`src/rtl/pixel_ram_arbiter.sv`:
```
// Arbitrates a single-port pixel RAM between the scan read path (absolute
// priority, front buffer) and a req/ack host port (back buffer), with
// frame-synchronous front/back buffer swapping.
module pixel_ram_arbiter #(
  parameter int unsigned ADDR_WIDTH = 11,
  parameter int unsigned DATA_WIDTH = 24
) (
  input  logic                  clk_in,
  input  logic                  reset,
  input  logic                  scan_req,
  input  logic [ADDR_WIDTH-1:0] scan_addr,
  output logic                  scan_valid,
  output logic [DATA_WIDTH-1:0] scan_data,
  input  logic                  frame_end,
  input  logic                  host_req,
  input  logic                  host_we,
  input  logic [ADDR_WIDTH-1:0] host_addr,
  input  logic [DATA_WIDTH-1:0] host_wdata,
  output logic                  host_ack,
  output logic [DATA_WIDTH-1:0] host_rdata,
  input  logic                  host_swap,
  output logic                  swap_pending,
  output logic                  swap_done,
  output logic                  front_buffer,
  output logic [ADDR_WIDTH:0]   ram_addr,
  output logic                  ram_we,
  output logic [DATA_WIDTH-1:0] ram_wdata,
  input  logic [DATA_WIDTH-1:0] ram_rdata
);

  typedef enum logic {
    ST_IDLE,
    ST_ACK
  } host_state_e;

  host_state_e state_q, state_d;
  logic        host_ack_q, host_ack_d;
  logic        scan_valid_q, scan_valid_d;
  logic        swap_pending_q, swap_pending_d;
  logic        swap_done_q, swap_done_d;
  logic        front_buffer_q, front_buffer_d;
  logic        host_issue;

  // A host access may only start when idle, the RAM is not claimed by scan,
  // and no swap is waiting (the back buffer must not change under it).
  always_comb begin
    host_issue = (state_q == ST_IDLE) && host_req && !swap_pending_q && !scan_req;
  end

  always_comb begin
    state_d      = state_q;
    host_ack_d   = 1'b0;
    scan_valid_d = scan_req;
    case (state_q)
      ST_IDLE: begin
        if (host_issue) begin
          state_d    = ST_ACK;
          host_ack_d = 1'b1;
        end
      end
      ST_ACK: begin
        state_d = ST_IDLE;
      end
      default: begin
        state_d = ST_IDLE;
      end
    endcase
  end

  // A swap request in the same cycle as frame_end only arms the swap; the
  // exchange waits for the following frame_end.
  always_comb begin
    swap_pending_d = swap_pending_q;
    front_buffer_d = front_buffer_q;
    swap_done_d    = 1'b0;
    if (host_swap && !swap_pending_q) begin
      swap_pending_d = 1'b1;
    end else if (frame_end && swap_pending_q) begin
      swap_pending_d = 1'b0;
      front_buffer_d = ~front_buffer_q;
      swap_done_d    = 1'b1;
    end
  end

  always_comb begin
    ram_we    = 1'b0;
    ram_addr  = {~front_buffer_q, host_addr};
    ram_wdata = host_wdata;
    if (scan_req) begin
      ram_addr = {front_buffer_q, scan_addr};
    end else if (host_issue) begin
      ram_we = host_we & reset;
    end
  end

  always_ff @(posedge clk_in or negedge reset) begin
    if (!reset) begin
      state_q        <= ST_IDLE;
      host_ack_q     <= 1'b0;
      scan_valid_q   <= 1'b0;
      swap_pending_q <= 1'b0;
      swap_done_q    <= 1'b0;
      front_buffer_q <= 1'b0;
    end else begin
      state_q        <= state_d;
      host_ack_q     <= host_ack_d;
      scan_valid_q   <= scan_valid_d;
      swap_pending_q <= swap_pending_d;
      swap_done_q    <= swap_done_d;
      front_buffer_q <= front_buffer_d;
    end
  end

  assign host_ack     = host_ack_q;
  assign host_rdata   = ram_rdata;
  assign scan_valid   = scan_valid_q;
  assign scan_data    = ram_rdata;
  assign swap_pending = swap_pending_q;
  assign swap_done    = swap_done_q;
  assign front_buffer = front_buffer_q;

endmodule

```
`config.mk`:
```
export PLATFORM = asap7
export DESIGN_NAME = pixel_ram_arbiter
export DESIGN_NICKNAME = d
export VERILOG_FILES = /design/src/rtl/pixel_ram_arbiter.sv
export SDC_FILE = /design/constraint.sdc
export NUM_CORES = 1
export LEC_CHECK = 0
export BUFFER_PORTS_ARGS = -buffer_cell BUFx3_ASAP7_75t_R
export CAP_MARGIN = 10
export CORE_ASPECT_RATIO = 0.75
export CORE_MARGIN = 1
export CORE_UTILIZATION = 24
export CORNER = TC
export CTS_CLUSTER_DIAMETER = 5
export DETAILED_ROUTE_END_ITERATION = 6
export PLACE_DENSITY_LB_ADDON = 0.2
export SLEW_MARGIN = 25
export SYNTH_ARGS = -nofsm -noshare
export SYNTH_HDL_FRONTEND = slang
export SYNTH_SLANG_ARGS = --single-unit
```
`constraint.sdc`:
```
# times in ps, capacitances in fF
create_clock -name clk_in -period 150 [get_ports clk_in]
set_input_delay 0 -clock clk_in [delete_from_list [all_inputs] [get_ports clk_in]]
set_output_delay 0 -clock clk_in [all_outputs]
set_load 5 [all_outputs]
```
Word level (Yosys, flattened, before mapping)
Cells that the tools add are included.
{"block": "classes", "n_mux": 10, "bitwise_logic": 4, "n_reduce_logical": 9}
{"operator": "$mux 12", "n": 1}
{"operator": "$mux 1", "n": 8}
{"operator": "$logic_and 1x1->1", "n": 5}
{"operator": "$not 1->1", "n": 3}
{"operator": "$logic_not 1->1", "n": 2}
{"operator": "$pmux 1 s2", "n": 1}
{"operator": "$reduce_and 2->1", "n": 1}
{"operator": "$reduce_bool 2->1", "n": 1}
{"operator": "$and 1x1->1", "n": 1}
{"block": "word_totals", "ff_bits": 6, "output_inout_bits": 90, "elab_cells": 29}

Longest topological paths before layout
Gate-level depths: netlist of run 1.
{"block": "depth", "word_depth": 6, "depth_mapped": 3}

Worst setup path after synthesis of run 1
Ideal clock, no wire load.
{"block": "synth_path", "path_type": "reg-to-reg", "from": "register swap_pending_q (netlist: swap_pending)", "to": "register front_buffer_q (netlist: front_buffer)", "setup_ps": 28.4, "arrival_ps": 150.7, "required_time_ps": 121.6, "slack_ps": -29.0, "stages_incl_launch_ff": 4, "n_path_buf": 0, "period_less_slack_ps": 179.0, "cell_sequence": "DFFASRHQNx1 -> INVx1 -> AND2x4 -> XNOR2x1"}
{"block": "synth_between", "elab_chain_len": 4, "elab_cells_between_ends": 5}
{"element": "start: declaration", "line_no": "39", "text": "logic swap_pending_q, swap_pending_d;"}
{"element": "start signal: assignment", "line_no": "108", "text": "swap_pending_q <= swap_pending_d;"}
{"element": "$logic_not 1->1", "line_no": "76", "text": "if (host_swap && !swap_pending_q) begin"}
{"element": "$logic_and 1x1->1", "line_no": "76"}
{"element": "$not 1->1 (no source line)"}
{"element": "$reduce_and 2->1 (no source line) *"}
{"element": "end signal: assignment", "line_no": "110", "text": "front_buffer_q <= front_buffer_d;"}
{"element": "end: declaration", "line_no": "41", "text": "logic front_buffer_q, front_buffer_d;"}
Mark *: on every way between the ends. The rest lies on a longest branch, timed or not.
A chain may end at the register's enable or synchronous reset.

Worst setup path in the final report of run 1
{"block": "layout_path", "from": "register swap_pending_q (netlist: swap_pending)", "to": "output port ram_we"}
{"block": "layout_between", "elab_chain_len": 5}
{"element": "$logic_not 1->1", "line_no": "47", "text": "host_issue = (state_q == ST_IDLE) && host_req && !swap_pending_q && !scan_req;"}
{"element": "$logic_and 1x1->1 (2 in a row)", "line_no": "47"}
{"element": "$mux 1", "line_no": "91", "text": "end else if (host_issue) begin"}
{"element": "$mux 1", "line_no": "89", "text": "if (scan_req) begin"}
{"element": "end: declaration", "line_no": "26", "text": "output logic ram_we,"}
No other way between the ends.

==> results.md, run 1 <==
- Status: finished, violations left
- Violated checks: setup timing
- Buf+Inv Stages, Crit Path: 1
- Clk sink count: 5
- Die height: 7.699 um
- Num CTS Buffers: 3
- Critical path endpoint category: output port
- Drt drc: 0
- Async SR Flop Fraction: 100.0%
- Placer Congestion: 0.4602
- Hold Startpoint: host_wdata[7]
- Cell row count: 20
- Post-Route Skew: 1.172 ps
- Unrepaired setup endpoints after global routing: true
- Arrival @ worst endpoint: 184 ps
- Sw power: 0.08514 mW
- Crit path cell chain: AND4x2 -> AND3x2 -> BUFx6f
- Gr ovfl total: 0
- Clock power frac: 17.8%
- Worst Path Max Fanout: 2
- Primary FF master, synth: DFFASRHQNx1
- Htree depth: 1
- Detail Route Antenna Nets: 0
- Worst Tran Pin Value: 34.81 ps
- Worst path max stage delay: 61 ps
- Via count: 763
- Distinct cells, synth: 13
- CP Launch Type: register
- Syn Inst Count: 115
- Synthesis-to-layout area growth: 16.26%
- First-pass GRT wire length: 290 um
- Seq pwr share: 19.6%
- Crit-path leading delay family: simple AND/OR/NAND/NOR gates
- Drt initial violations: 11
- Setup-failing EPs final: 5
- Worst hold path type: in2out
- Critical setup path kind: reg2out
- DR vias/cell: 5.087
- Largest net degree at the start of global routing: 15
- Share of cells above drive strength 1: 75.45%
- Root Driver: BUFx2
- M2 wire length: 53 um
- Post-synthesis sequential area ratio: 18.23%
- Yosys warning count: 1
- Most used standard cell by instance count after synthesis: BUFx2
- WL M4: 26 um
- I/O pins: 167
- Nets: 188
- Slowest library cell on the worst path: DFFASRHQNx1
- Worst-Skew Late Latency: 35 ps
- PortBufs: 46
- Hold Fails Final Rpt: 0
- Initial core utilization: 25.47%
- Core area: 40.82 um^2
- Pre-CTS setup slack: -11.70 ps
- Vias in the first global route: 749
- Yosys reg bits: 5
- FF/Latch Area: 1.895 um^2
- Max cap viols: 0
- Top post-synthesis cells by area: BUFx2 52%, DFFASRHQNx1 18%, AND2x2 9.3%
- DRT Pass-1 Iters: 2
- Min Clock Period, post-route: 184.0 ps
- Routed WL: 198 um
- Filler cells: 215
- Area of the multi-input gates: 2.741 um^2
- # diodes: 0
- Post-synth top area cell: BUFx2
- Die area: 73.90 um^2
- HPWL Detailed: 166.2 um
- Relative slew slack: 89.12%
- Maximum clock path buffer count: 2
- Setup ws final: -34.04 ps
- Top cell type's share of synthesized area: 51.89%
- Pwr dens: 19370 mW/mm^2
- WP data required: 150 ps
- Clock-pin slew on the worst setup and hold paths: 11 ps
- Wire length per cell: 1.320 um
- Layout Utilization: 29.61%
- RR Startpoint: swap_pending
- Syn Area/Cell: 0.09040 um^2
- Die width: 9.599 um
- Cell area after synthesis: 10.40 um^2
- Internal power: 0.1490 mW
- Pins Over Slew Limit: 0
- Gr usage total: 3.118%
- CTS tree: done
- FMAX: 5.434 GHz
- Top post-synthesis cells by count: 74 x BUFx2, 11 x AND2x2, 11 x AO21x1
- DR WL M3: 68 um
- Hold Slack: 0.1024 ps
- CP startpoint: swap_pending
- Fin crit share: 122.7%
- Comb pwr share: 62.6%
- Leak: 10.48 nW
- IR Drop Worst-Case VDD: 0.003487 V
- Sw Share: 36.37%
==> power by group through the flow <==
stage	clock [mW]	combinational, mW	sequential, mW
after detailed placement	0	0.117	0.0504
final	0.0417	0.146	0.0459
after global routing	0.0437	0.152	0.0464
after floorplan	0	0.151	0.0494
after global placement	0	0.117	0.0503
after CTS	0.0426	0.148	0.0458
==> final timing paths <==
kind                                 to  slack [ps]  depth (start not counted)
min reg2reg                    host_ack          68                          1
max in group asynchronous  front_buffer         131                          4
min                        ram_wdata[7]         0.1                          0
max reg2reg                front_buffer          -8                          4
max                              ram_we         -34                          3
min in group asynchronous      host_ack           3                          4
==> worst reg2reg max path, stage by stage, from the launching register on <==
cell         delay, ps
DFFASRHQNx1         62
BUFx3               27
INVx2                9
AND2x4              21
XNOR2x1             21
==> layout by cell type, fill, tap and decap left out <==
cell,n
INVx2,3
XOR2x2,1
TIEHIx1,5
BUFx6f,4
AOI21x1,1
AND4x2,1
AO21x1,11
XNOR2x1,1
AND2x4,1
DFFASRHQNx1,5
AND3x2,1
INVx1,4
BUFx3,47
BUFx2,14
AND2x2,11
==> cells by family (layout without fill, tap and decap cells) <==
| kind of cell | count (synthesis) | after routing | share of synthesized area [%] |
|---|---|---|---|
| DFF | 5 | 5 | 18.23 |
| xor gates and xnor gates | 2 | 2 | 3.226 |
| and+or+nand+nor | 14 | 14 | 12.76 |
| AOI/OAI and AO/OA | 12 | 12 | 10.38 |
| buffers and inverters | 81 | 72 | 54.98 |
| other | 1 | 5 | 0.4208 |
==> cell type report <==
| cell class | instances | area share, % |
|---|---|---|
| well taps | 40 | 9.650 |
| tie cells | 5 | 1.809 |
| inverters | 7 | 2.895 |
| multi-input cells | 28 | 22.68 |
| flip-flops and latches | 5 | 15.68 |
| repair buffers | 61 | 44.87 |
| clock buffers | 4 | 2.413 |
==> state kept, by name (all words and copies together), names as in the netlist <==
signal / count
front_buffer: 1
host_ack: 1
scan_valid: 1
swap_done: 1
swap_pending: 1
==> what timing repair did <==
action,in CTS,in global routing
setup buffers,3,0
setup endpoints to repair,4,5
resized for setup,9,0
endpoints found under the hold margin,10,0
hold buffers,10,0
pin swaps,4,2
==> layer usage <==
metal | global-route usage, % | part of all wire, % | up-vias
M1 | - | - | 261
M5 | 3.203 | 21 | 32
M7 | 0 | 0 | -
M2 | 4.796 | 27 | 294
M4 | 1.427 | 13 | 92
M3 | 5.337 | 34 | 84
M6 | 1.592 | 3.5 | 0
==> stage by stage <==
stage	std cells	instance area, um^2	setup TNS, ps	total power [mW]
2_1_floorplan	119	10.59	-19.83	0.2003
3_3_place_gp	133	10.56	-16.81	0.1670
3_5_place_dp	133	10.56	-18.94	0.1670
4_1_cts	150	12.09	-62.79	0.2367
5_1_grt	150	12.09	-88.02	0.2419
6_report	150	12.09	-64.95	0.2341
Note: power is estimated with default switching activity, not from simulation.
==> inputs of run 2 (changes only) <==
Settings changed: BUFFER_PORTS_ARGS -buffer_cell BUFx3_ASAP7_75t_R to -buffer_cell BUFx2_ASAP7_75t_R.
==> results.md, run 2 (synthesized netlist as in run 1, its figures left out) <==
- Root Driver: BUFx2
- Max cap viols: 0
- Die width: 9.599 um
- Leading cell type in the layout, fill and taps excluded: BUFx2
- IR Drop Worst-Case VDD: 0.003369 V
- Core area: 40.82 um^2
- I/O pins: 167
- Min Clock Period, post-route: 181.3 ps
- Drt initial violations: 11
- Worst-Skew Late Latency: 35 ps
- Setup-failing EPs final: 4
- Leak: 9.006 nW
- Setup_tns: -42.25 ps
- Clock-pin slew on the worst setup and hold paths: 12 ps
- Pins Over Slew Limit: 0
- Num CTS Buffers: 3
- WP data required: 150 ps
- Fin crit share: 120.9%
- FMAX: 5.515 GHz
- # diodes: 0
- Synthesis-to-layout area growth: 9.953%
- Gr ovfl total: 0
- CP Launch Type: register
- Cell row count: 20
- Worst Path Max Fanout: 2
- Wire length per cell: 1.322 um
- Hold Fails Final Rpt: 0
- Worst hold path type: in2out
- Gr usage total: 3.088%
- Layout Utilization: 28.00%
- Post-Route Skew: 1.408 ps
- Crit path cell chain: AND4x2 -> AND3x2 -> BUFx6f
- Worst path max stage delay: 59 ps
- Share of cells above drive strength 1: 75.23%
- Detail Route Antenna Nets: 0
- DR WL M3: 68 um
- Nets: 187
- Unrepaired setup endpoints after global routing: true
- Htree depth: 1
- DRT Pass-1 Iters: 2
- Arrival @ worst endpoint: 181 ps
- Most frequent cells in the layout: 54 x BUFx2, 11 x AND2x2, 11 x AO21x1
- Violated checks: setup timing
- Placer Congestion: 0.4597
- CTS tree: done
- Routed WL: 197 um
- Maximum clock path buffer count: 2
- M2 wire length: 57 um
- DR vias/cell: 5.000
- Relative slew slack: 90.79%
- Initial core utilization: 25.47%
- Largest net degree at the start of global routing: 12
- Via count: 745
- Vias in the first global route: 724
- HPWL Detailed: 167.1 um
- First-pass GRT wire length: 285 um
- Pwr dens: 20160 mW/mm^2
- Setup ws final: -31.34 ps
- WL M4: 27 um
- Clk sink count: 5
- Die height: 7.699 um
- Status: finished, violations left
- Die area: 73.90 um^2
- Critical path endpoint category: output port
- PortBufs: 46
- Drt drc: 0
- Slowest library cell on the worst path: DFFASRHQNx1
- Critical setup path kind: reg2out
- Worst Tran Pin Value: 29.48 ps
==> run 2: metrics by stage <==
stage	hold slack [ps]	worst slack [ps]	std cells	power [mW]	cell area, um^2
4_1_cts	0.1027	-33.25	148	0.2317	11.34
6_report	0.1024	-31.34	149	0.2304	11.43
2_1_floorplan	-21.16	-17.93	119	0.2003	10.59
3_3_place_gp	-2.881	-14.24	133	0.1537	9.885
5_1_grt	0.1046	-35.91	149	0.2387	11.43
3_5_place_dp	-2.591	-16.10	133	0.1539	9.885
==> run 2: per-layer routing <==
layer	up-vias	global-route usage (%)	share of wire, %
M1	259	-	-
M2	281	5.000	29
M3	79	4.943	35
M4	94	1.941	14
M5	32	2.788	19
M6	0	1.592	3.6
M7	-	0	0
==> run 2: critical path: cells and delay by family, from the launching register on <==
family,cells,cell delay [ps]
flip-flops,1,59
buffers and inverters,1,19
AND/OR/NAND/NOR,2,68
==> run 2: cell type report <==
cell class | instances | area, um^2
tie cells | 5 | 0.2187
well taps | 40 | 1.166
fillers | 203 | 29.39
clock buffers | 4 | 0.2916
multi-input cells | 28 | 2.741
repair buffers | 60 | 4.753
inverters | 7 | 0.3645
flip-flops and latches | 5 | 1.895
==> run 2: path summary, 6_finish.rpt <==
| check | start | end | slack [ps] | cells after the start |
|---|---|---|---|---|
| max | swap_pending | ram_we | -31 | 3 |
| min | host_wdata[7] | ram_wdata[7] | 0.1 | 0 |
| max reg2reg | swap_pending | front_buffer | -6 | 4 |
| min reg2reg | host_ack | host_ack | 65 | 1 |
| max in group asynchronous | reset | host_ack | 128 | 4 |
| min in group asynchronous | reset | swap_pending | 6 | 4 |
==> run 2: report_power, final <==
part | leakage, nW | switching, mW | internal [mW]
sequential | 0.858 | 0.00404 | 0.0418
combinational | 7.87 | 0.0664 | 0.0764
clock | 0.273 | 0.0152 | 0.0266
==> run 2: timing repair <==
action / 4_1_cts / 5_1_grt
hold endpoints to repair: 10 / 0
setup buffers: 3 / 1
hold buffers: 8 / 0
endpoints found under the setup margin: 5 / 5
gates resized for setup: 14 / 0
pin swaps: 4 / 1
gates cloned: 0 / 0
==> inputs of run 3 (changes only) <==
Settings changed: CORE_ASPECT_RATIO 0.75 to 1.4.
==> results.md, run 3 (synthesized netlist as in run 1, its figures left out) <==
- HPWL Detailed: 198.7 um
- Critical path endpoint category: output port
- FMAX: 5.479 GHz
- Final Total Pwr: 0.2328 mW
- Max cap viols: 0
- Min Clock Period, post-route: 182.5 ps
- First-pass GRT wire length: 359 um
- Critical setup path kind: reg2out
- Setup ws final: -32.51 ps
- Worst Tran Pin Value: 31.49 ps
- Clk sink count: 5
- Leading cell type in the layout, fill and taps excluded: BUFx2
- Most frequent cells in the layout: 55 x BUFx2, 11 x AND2x2, 11 x AO21x1
- Hold Path Depth: 0
- Fin crit share: 121.7%
- Pre-CTS setup slack: -11.33 ps
- Die area: 74.01 um^2
- R2R Setup Slk: -8 ps
- Via count: 747
- Cell row count: 28
- DRT Pass-1 Iters: 2
- Crit path cell chain: AND4x2 -> AND3x2 -> BUFx6f
- Die height: 9.787 um
- Vias in the first global route: 718
- # diodes: 0
- Maximum clock path buffer count: 2
- Share of cells above drive strength 1: 75.45%
- DP Area: 10.50 um^2
- Worst R2R Path Depth: 4
- Reg2reg end: front_buffer
- Final cell count without fillers: 166
- Largest net degree at the start of global routing: 12
- Arrival @ worst endpoint: 183 ps
- Pins Over Slew Limit: 0
- Worst path max stage delay: 59 ps
- CTS tree: done
- Detail Route Antenna Nets: 0
- Hold-critical path endpoint: ram_wdata[7]
- IR Drop Worst-Case VDD: 0.004740 V
- Sw Share: 37.48%
- I/O pins: 167
- Drt drc: 0
- Sw power: 0.08725 mW
- Filler cells: 223
- PortBufs: 46
- Clock-pin slew on the worst setup and hold paths: 12 ps
- CP Launch Type: register
- Setup_tns: -49.39 ps
- Routed WL: 241 um
- Internal power: 0.1455 mW
- Post-Layout Inst Area: 12.03 um^2
- Gr ovfl total: 0
- Leak: 9.178 nW
- Violated checks: setup timing
- Drt initial violations: 6
- WP data required: 150 ps
- Hold Fails Final Rpt: 0
- Worst hold path type: in2out
- Hold Slack: 0.1024 ps
- Clock power frac: 18.0%
- Unrepaired setup endpoints after global routing: true
- Num CTS Buffers: 3
- Core area: 41.64 um^2
- Layout Utilization: 28.89%
- Worst Path Max Fanout: 2
- Nets: 188
- Comb pwr share: 62.1%
- CP startpoint: swap_pending
- Initial core utilization: 24.97%
- Seq pwr share: 19.9%
- Htree depth: 1
- Slowest library cell on the worst path: DFFASRHQNx1
- Placed cells: 150
- Synthesis-to-layout area growth: 15.70%
- Die width: 7.562 um
- Pwr dens: 19350 mW/mm^2
- Relative slew slack: 90.16%
- Status: finished, violations left
- Hold Startpoint: host_wdata[7]
- DR vias/cell: 4.500
- Root Driver: BUFx2
- Worst-Skew Late Latency: 35 ps
- Setup-failing EPs final: 5
- RR Startpoint: swap_pending
- Placer Congestion: 0.5184
- Post-Route Skew: 1.728 ps
- Wire length per cell: 1.452 um
- Gr usage total: 3.873%
[run 3: what timing repair did]
action / 4_1_cts / 5_1_grt
setup buffers: 3 / 0
pin swaps: 4 / 0
hold endpoints to repair: 10 / 1
gates resized for setup: 14 / 0
hold buffers: 8 / 1
setup endpoints to repair: 4 / 5
[run 3: power by group through the flow]
stage	logic (mW)	clock network, mW	registers [mW]
after floorplan	0.151	0	0.0494
after global placement	0.106	0	0.0502
after detailed placement	0.106	0	0.0504
after CTS	0.145	0.0424	0.0465
after global routing	0.150	0.0451	0.0470
final	0.145	0.0420	0.0463
[run 3: worst max-delay path by stage]
stage                        end  cells after the start
floorplan           front_buffer                      3
global placement          ram_we                      3
detailed placement        ram_we                      3
CTS                       ram_we                      3
global route              ram_we                      3
finish                    ram_we                      3
[run 3: per-layer routing]
| metal | GRT usage, % | wire, um | vias to the layer above |
|---|---|---|---|
| M2 | 7.064 | 80 | 289 |
| M4 | 2.822 | 43 | 95 |
| M7 | 0 | 0 | - |
| M5 | 3.115 | 32 | 27 |
| M1 | - | - | 260 |
| M3 | 5.909 | 80 | 76 |
| M6 | 1.075 | 5 | 0 |
[run 3: worst max-delay path, delay by kind of cell (launching register included)]
family / cells / cell delay, ps
buffers and inverters: 1 / 19
and+or+nand+nor: 2 / 68
DFF: 1 / 59
[run 3: layout make-up]
type | instances | area, um^2 | share of cell area (%)
timing repair buffer | 61 | 4.884 | 40.61
multi-input combinational | 28 | 2.741 | 22.79
sequential | 5 | 1.895 | 15.76
tap | 56 | 1.633 | 13.58
inverter | 7 | 0.3645 | 3.030
clock buffer | 4 | 0.2916 | 2.424
tie | 5 | 0.2187 | 1.818
